`src/rtl/led_pattern_gen.sv`:
```
// led_pattern_gen -- board-status LED driver.
//
// A prescaled tick steps one of four patterns across LED[NUM_LEDS-1:1]
// (binary count, bouncing scanner, PWM breathe, hold). LED[NUM_LEDS] is a
// pulse-stretched activity indicator for the asynchronous ACT_IN line.
//
// Optional feature macro: LED_PATTERN_BREATHE_EN
//   defined   -> MODE=2 is the PWM breathe pattern (duty / pwm_cnt present)
//   undefined -> breathe logic removed; MODE=2 aliases MODE=0, sharing its
//                count state, so 0<->2 switches do not reinitialise.

module led_pattern_gen #(
    parameter int NUM_LEDS       = 8,
    parameter int DIV_WIDTH      = 24,
    parameter int STRETCH_CYCLES = 65536
) (
    input  logic              SYS_CLK,
    input  logic              RESETN,
    input  logic              CLR_N,
    input  logic [1:0]        MODE,
    input  logic              ACT_IN,
    output logic              TICK,
    output logic [NUM_LEDS:1] LED
);

    localparam int P  = NUM_LEDS - 1;
    localparam int SW = $clog2(STRETCH_CYCLES + 1);

    localparam logic [1:0] MODE_COUNT   = 2'd0;
    localparam logic [1:0] MODE_SCAN    = 2'd1;
    localparam logic [1:0] MODE_BREATHE = 2'd2;
    localparam logic [1:0] MODE_HOLD    = 2'd3;

    localparam logic [P-1:0] POS_INIT = {{(P-1){1'b0}}, 1'b1};

    // ------------------------------------------------------------------
    // Clear synchroniser
    // ------------------------------------------------------------------
    logic [1:0] clr_sync_q;
    logic       clr_active;

    // Two-flop synchroniser; resets high so reset itself never reads as a clear.
    always_ff @(posedge SYS_CLK or negedge RESETN) begin
        // NOTE: sequential state uses non-blocking (<=) so every flop samples
        // pre-edge values regardless of statement order.
        if (!RESETN) begin
            clr_sync_q <= 2'b11;
        end else begin
            clr_sync_q <= {clr_sync_q[0], CLR_N};
        end
    end

    assign clr_active = ~clr_sync_q[1];

    // ------------------------------------------------------------------
    // Prescaler
    // ------------------------------------------------------------------
    logic [DIV_WIDTH-1:0] div_cnt_q;
    logic                 tick_evt;
    logic                 tick_q;

    // The edge on which div_cnt wraps from all-ones is the tick event.
    assign tick_evt = ~clr_active & (&div_cnt_q);

    // Free-running prescaler, held at zero while clear is active.
    always_ff @(posedge SYS_CLK or negedge RESETN) begin
        if (!RESETN) begin
            div_cnt_q <= '0;
            tick_q    <= 1'b0;
        end else begin
            div_cnt_q <= clr_active ? '0 : div_cnt_q + 1'b1;
            tick_q    <= tick_evt;
        end
    end

    // ------------------------------------------------------------------
    // Mode tracking
    // ------------------------------------------------------------------
    logic [1:0] eff_mode;
    logic [1:0] mode_q;
    logic [1:0] last_mode_q;
    logic       reinit;

    // Effective mode and reinit decision: entering a running mode from a
    // different one restarts it, except when simply leaving hold.
    always_comb begin
        // NOTE: every variable assigned in always_comb gets a value on every
        // path (defaults first) so no latches are inferred.
`ifdef LED_PATTERN_BREATHE_EN
        eff_mode = MODE;
`else
        eff_mode = (MODE == MODE_BREATHE) ? MODE_COUNT : MODE;
`endif
        reinit = (eff_mode != MODE_HOLD) && (eff_mode != mode_q) &&
                 !((mode_q == MODE_HOLD) && (eff_mode == last_mode_q));
    end

    // Remember the current mode and the last non-hold mode.
    always_ff @(posedge SYS_CLK or negedge RESETN) begin
        if (!RESETN) begin
            mode_q      <= MODE_COUNT;
            last_mode_q <= MODE_COUNT;
        end else begin
            mode_q <= eff_mode;
            if (eff_mode != MODE_HOLD) begin
                last_mode_q <= eff_mode;
            end
        end
    end

    // ------------------------------------------------------------------
    // Count and scan pattern state
    // ------------------------------------------------------------------
    logic [P-1:0] cnt_q, cnt_d;
    logic [P-1:0] pos_q, pos_d;
    logic         scan_up_q, scan_up_d;

    // Next-state for count and scan; only the active mode steps on a tick.
    always_comb begin
        cnt_d     = cnt_q;
        pos_d     = pos_q;
        scan_up_d = scan_up_q;
        if (clr_active) begin
            cnt_d     = '0;
            pos_d     = POS_INIT;
            scan_up_d = 1'b1;
        end else if (eff_mode == MODE_COUNT) begin
            if (reinit) begin
                cnt_d = '0;
            end else if (tick_evt) begin
                cnt_d = cnt_q + 1'b1;
            end
        end else if (eff_mode == MODE_SCAN) begin
            if (reinit) begin
                pos_d     = POS_INIT;
                scan_up_d = 1'b1;
            end else if (tick_evt) begin
                if (scan_up_q) begin
                    pos_d = pos_q << 1;
                    if (pos_d[P-1]) scan_up_d = 1'b0;
                end else begin
                    pos_d = pos_q >> 1;
                    if (pos_d[0]) scan_up_d = 1'b1;
                end
            end
        end
    end

    // Count and scan registers.
    always_ff @(posedge SYS_CLK or negedge RESETN) begin
        if (!RESETN) begin
            cnt_q     <= '0;
            pos_q     <= POS_INIT;
            scan_up_q <= 1'b1;
        end else begin
            cnt_q     <= cnt_d;
            pos_q     <= pos_d;
            scan_up_q <= scan_up_d;
        end
    end

`ifdef LED_PATTERN_BREATHE_EN
    // ------------------------------------------------------------------
    // Breathe pattern state
    // ------------------------------------------------------------------
    logic [7:0] duty_q, duty_d;
    logic [7:0] pwm_cnt_q, pwm_cnt_d;
    logic       duty_up_q, duty_up_d;
    logic       breathe_on;

    // Duty bounces 0..255..0 one step per tick; pwm_cnt free-runs.
    always_comb begin
        duty_d     = duty_q;
        duty_up_d  = duty_up_q;
        pwm_cnt_d  = pwm_cnt_q + 8'd1;
        breathe_on = (pwm_cnt_q < duty_q);
        if (clr_active) begin
            duty_d     = '0;
            duty_up_d  = 1'b1;
            pwm_cnt_d  = '0;
            breathe_on = 1'b0;
        end else if (eff_mode == MODE_BREATHE) begin
            if (reinit) begin
                duty_d     = '0;
                duty_up_d  = 1'b1;
                pwm_cnt_d  = '0;
                breathe_on = 1'b0;
            end else if (tick_evt) begin
                if (duty_up_q) begin
                    duty_d = duty_q + 8'd1;
                    if (duty_d == 8'hFF) duty_up_d = 1'b0;
                end else begin
                    duty_d = duty_q - 8'd1;
                    if (duty_d == 8'h00) duty_up_d = 1'b1;
                end
            end
        end
    end

    // Breathe registers.
    always_ff @(posedge SYS_CLK or negedge RESETN) begin
        if (!RESETN) begin
            duty_q    <= '0;
            duty_up_q <= 1'b1;
            pwm_cnt_q <= '0;
        end else begin
            duty_q    <= duty_d;
            duty_up_q <= duty_up_d;
            pwm_cnt_q <= pwm_cnt_d;
        end
    end
`endif

    // ------------------------------------------------------------------
    // Pattern LED output register
    // ------------------------------------------------------------------
    logic [P-1:0] led_q, led_d;

    // Pattern LEDs follow the next state so count/scan change with TICK.
    always_comb begin
        led_d = led_q;
        if (clr_active) begin
            led_d = '0;
        end else begin
            case (eff_mode)
                MODE_COUNT:   led_d = cnt_d;
                MODE_SCAN:    led_d = pos_d;
`ifdef LED_PATTERN_BREATHE_EN
                MODE_BREATHE: led_d = {P{breathe_on}};
`endif
                default:      led_d = led_q;
            endcase
        end
    end

    // Pattern LED register; holding it is what freezes the display in hold.
    always_ff @(posedge SYS_CLK or negedge RESETN) begin
        if (!RESETN) begin
            led_q <= '0;
        end else begin
            led_q <= led_d;
        end
    end

    // ------------------------------------------------------------------
    // Activity stretcher
    // ------------------------------------------------------------------
    logic [1:0]    act_sync_q;
    logic          act_hist_q;
    logic [SW-1:0] stretch_q, stretch_d;
    logic          act_led_q;

    // Any level change reloads the stretch counter, otherwise it counts down.
    always_comb begin
        stretch_d = stretch_q;
        if (act_sync_q[1] != act_hist_q) begin
            stretch_d = SW'(STRETCH_CYCLES);
        end else if (stretch_q != '0) begin
            stretch_d = stretch_q - 1'b1;
        end
    end

    // Activity synchroniser, history flop and stretch counter.
    always_ff @(posedge SYS_CLK or negedge RESETN) begin
        if (!RESETN) begin
            act_sync_q <= 2'b00;
            act_hist_q <= 1'b0;
            stretch_q  <= '0;
            act_led_q  <= 1'b0;
        end else begin
            act_sync_q <= {act_sync_q[0], ACT_IN};
            act_hist_q <= act_sync_q[1];
            stretch_q  <= stretch_d;
            act_led_q  <= (stretch_d != '0);
        end
    end

    assign TICK = tick_q;
    assign LED  = {act_led_q, led_q};

endmodule
```
`config.mk`:
```
export PLATFORM = asap7
export DESIGN_NAME = led_pattern_gen
export DESIGN_NICKNAME = d
export VERILOG_FILES = /design/src/rtl/led_pattern_gen.sv
export SDC_FILE = /design/constraint.sdc
export NUM_CORES = 1
export LEC_CHECK = 0
export ABC_AREA = 1
export BUFFER_PORTS_ARGS = -buffer_cell BUFx2_ASAP7_75t_R
export CAP_MARGIN = 20
export CORE_AREA = 1 1 10.9 13
export CORNER = TC
export CTS_CLUSTER_DIAMETER = 25
export DETAILED_ROUTE_END_ITERATION = 7
export DIE_AREA = 0 0 11.9 14
export PLACE_DENSITY = 0.84
export SLEW_MARGIN = 0
export SYNTH_ARGS = -nofsm -noshare
export SYNTH_HDL_FRONTEND = slang
export SYNTH_SLANG_ARGS = --single-unit
```
`constraint.sdc`:
```
# times in ps, capacitances in fF
create_clock -name SYS_CLK -period 820 [get_ports SYS_CLK]
set_clock_uncertainty 15 [all_clocks]
set_input_delay 164 -clock SYS_CLK [delete_from_list [all_inputs] [get_ports SYS_CLK]]
set_output_delay 164 -clock SYS_CLK [all_outputs]
set_load 2 [all_outputs]
```
==> impl_metrics.yaml <==
synthesis:
  synth_cells: 446
  synth_cell_types: 32
  avgSynthCellArea_um2: 0.140
  syn-cell-area_um2: 62.6
  ys_seq_area_share_pct: 44.8
  synth_top_area_share_pct: 44.8
  ys.warnings.count: 1
  synth_area_leaders: "DFFASRHQNx1, NOR2x1, NAND2x1"
  synth_largest_area_cell: "DFFASRHQNx1"
  ys_ff_latch: 74
power_and_ir_drop:
  switchingPower_uw: 129
  sw_frac_of_total_pct: 42.6
  power_frac_seq_pct: 32.5
  clkPwrFrac_pct: 25.0
  intPower_uw: 174
  power_density_nw_per_um2: 4310
  peakVddDrop_mv: 1.74
  pwr-share-comb_pct: 42.5
  power.leakage_nw: 42.8
die:
  io_pins: 15
  dieArea_um2: 167
  die_h_um: 14
  row_count: 44
  coreArea_um2: 117
  start_util_pct: 53.6
  die_x_um: 11.9
timing:
  rsz0062_at_grt: "no"
  tns_ps: 0
  holdWs_ps: 31.9
  slew_violations: 0
  max_slew.worst_pin.slew_ps: 214
  fmax_mhz: 2290
  post-route-min-period_ps: 437
  min_period_over_period_pct: 53.4
  hold_viol: 0
  slew_headroom_pct: 33.0
  fin_ws_ps: 383
  finalSetupViolCount: 0
clocking:
  max-clock-path-buffers: 2
  htree_levels: 3
  cts_resized: 0
  cts_root_buffer: "BUFx4"
  clock_latency_ps: 62
  postCtsHoldBufs: 0
  cts_setup_buffers: 0
  numCtsBuffers: 9
  path_clk_slew_ps: 23
  cts_tree: "built"
  clock_sinks: 74
drt:
  firstDrtPassIters: 2
  dr_wl_m3_um: 524
  drt-m2-wl_um: 358
  vias_per_cell: 6.17
  final_antenna_net_count: 0
  m4_length_um: 77
  wl_per_cell_um: 1.56
  routed_wl_um: 979
  drt_iter0_markers: 52
  via_count: 3861
  drcViolationCount: 0
place:
  post-dp-hpwl_um: 744
  io_buffers: 14
  place_ws_ps: 318
  place_congestion: 0.538
hold_path:
  hold_depth: 1
  worstHoldEndpoint: "clr_sync_q[1]$_DFF_PN1_"
  hold_class: "reg -> reg"
  hp-start: "clr_sync_q[0]$_DFF_PN1_"
worst_setup_path:
  slowest_delay_ps: 56
  arrival_ps: 465
  r2r_slack_ps: 418
  rr_worst_depth: 4
  reg2reg_to: "led_q[0]$_DFFE_PN0P_"
  crit_chain: "BUFx2, INVx8, NOR2x1, INVx2, NOR3x2, INVx2, NOR2x1, NOR2x1, OAI21x1, OAI21x1"
  critPathTopFamily: "buffers and inverters"
  worst-path-buf-inv: 4
  crit_top_cell: "NOR2x1"
  worst_setup_path_start_kind: "input pin"
  slowest_stage: "INVx2"
  crit_path_end_kind: "flip-flop"
  worstPathMaxFanout: 11
  crit_cells: 10
  crit_type: "in -> reg"
  rr_startpoint: "clr_sync_q[1]$_DFF_PN1_"
  critPathRequiredTime_ps: 848
layout:
  diodes: 0
  n_fill_cell: 596
  nets: 539
  drive_gt1_share_pct: 15.1
  syn_to_final_growth_pct: 12.2
global_routing:
  grt.total_usage_pct: 7.72
  grt_pass1_vias: 3645
  grt.overflow.total: 0
  grt_pass1_wl_um: 1660
  grt_start_max_net_pins: 48
job:
  maxCapViolCount: 0
status:
  status: "completed"
==> cell usage in the layout, fill, tap and decap left out, types with 4 or more instances in the layout <==
cell type	synthesis	routed
AND2x2	15	15
AND3x1	34	34
AO21x1	14	14
AOI21x1	19	19
BUFx2	7	14
BUFx4	0	9
DFFASRHQNx1	74	74
INVx1	56	56
NAND2x1	67	67
NAND2x2	6	6
NAND3x1	5	5
NOR2x1	71	71
NOR2x2	5	5
NOR3x1	7	7
OA21x2	5	5
OAI21x1	28	28
OR3x1	4	4
TIEHIx1	1	74
XNOR2x2	4	4
XOR2x2	5	5
==> per-stage QoR <==
stage	total power, mW	cell area (µm²)	util, %	std cells
finish	0.303	70.2	60.1	626
global route	0.314	70.2	60.1	626
global placement	0.226	68.3	58.5	610
detailed placement	0.228	68.3	58.5	610
floorplan	0.216	65.8	-	519
CTS	0.303	70.2	60.1	626
==> Yosys cell counts <==
cell and number:
NOR2x2 5, BUFx8 1, BUFx3 2, OAI21x1 28, XNOR2x2 4, TIEHIx1 1
BUFx2 7, NOR2x1 71, OR3x1 4, INVx1 56, AOI211x1 2, INVx8 1
XOR2x2 5, AO21x1 14, AND2x2 15, NAND3x2 1, OR2x4 1, NAND3x1 5
NAND2x2 6, OAI22x1 2, DFFASRHQNx1 74, NOR3x2 1, NAND2x1 67, AOI21x1 19
BUFx6f 1, NOR3x1 7, AND3x1 34, OA211x2 2, BUFx4f 1, OA21x2 5
INVx2 2, OR2x2 2
==> sequential cells by signal (all words and copies together) (netlist names), 2 cells and up <==
name         count
clr_sync_q       2
act_sync_q       2
pos_q            7
cnt_q            7
led_q            7
div_cnt_q       24
stretch_q       17
mode_q           2
last_mode_q      2
==> how the worst max path moves through the flow <==
stage	from	endpoint	slack, ps
2_1_floorplan	MODE[0]	led_q[2]$_DFFE_PN0P_	409
3_3_place_gp	MODE[0]	led_q[3]$_DFFE_PN0P_	328
3_5_place_dp	MODE[0]	led_q[3]$_DFFE_PN0P_	318
4_1_cts	MODE[0]	led_q[3]$_DFFE_PN0P_	390
5_1_grt	MODE[0]	led_q[3]$_DFFE_PN0P_	376
6_report	MODE[0]	led_q[3]$_DFFE_PN0P_	383
==> cells by family (layout without fill, tap and decap cells) <==
group	Yosys count	in the layout	share of synthesized area (%)
AND/OR/NAND/NOR	219	219	33.7
flip-flops	74	74	44.8
AO/OA/AOI/OAI	72	72	12.9
buffers and inverters	71	90	6.13
XOR/XNOR	9	9	2.31
other	1	74	0.0699
==> layout make-up <==
type	count	area [µm²]	area share (%)
Clock inverter	3	0.233	0.332
Tie cell	74	3.24	4.61
Tap cell	88	2.57	3.66
Clock buffer	13	1.65	2.35
Inverter	59	2.71	3.86
Multi-Input combinational cell	300	30.6	43.7
Sequential cell	74	28.1	40.0
Timing Repair Buffer	15	1.11	1.58
==> metal layers <==
metal  vias up  part of all wire [%]  global-route usage, %
M1        1497                     -                      -
M2        2172                    37                   17.3
M3         176                    54                   16.0
M4          16                   7.9                   2.23
M5           0                   1.8                   2.10
M6           0                     0                      0
M7           -                     0                      0
==> power by group through the flow <==
stage	logic, mW	registers, mW	clock network [mW]
floorplan	0.117	0.0982	0
global placement	0.126	0.100	0
detailed placement	0.128	0.100	0
CTS	0.129	0.0982	0.0766
global route	0.135	0.0993	0.0798
finish	0.129	0.0982	0.0757
No activity file was read; power rests on OpenSTA's default activity.
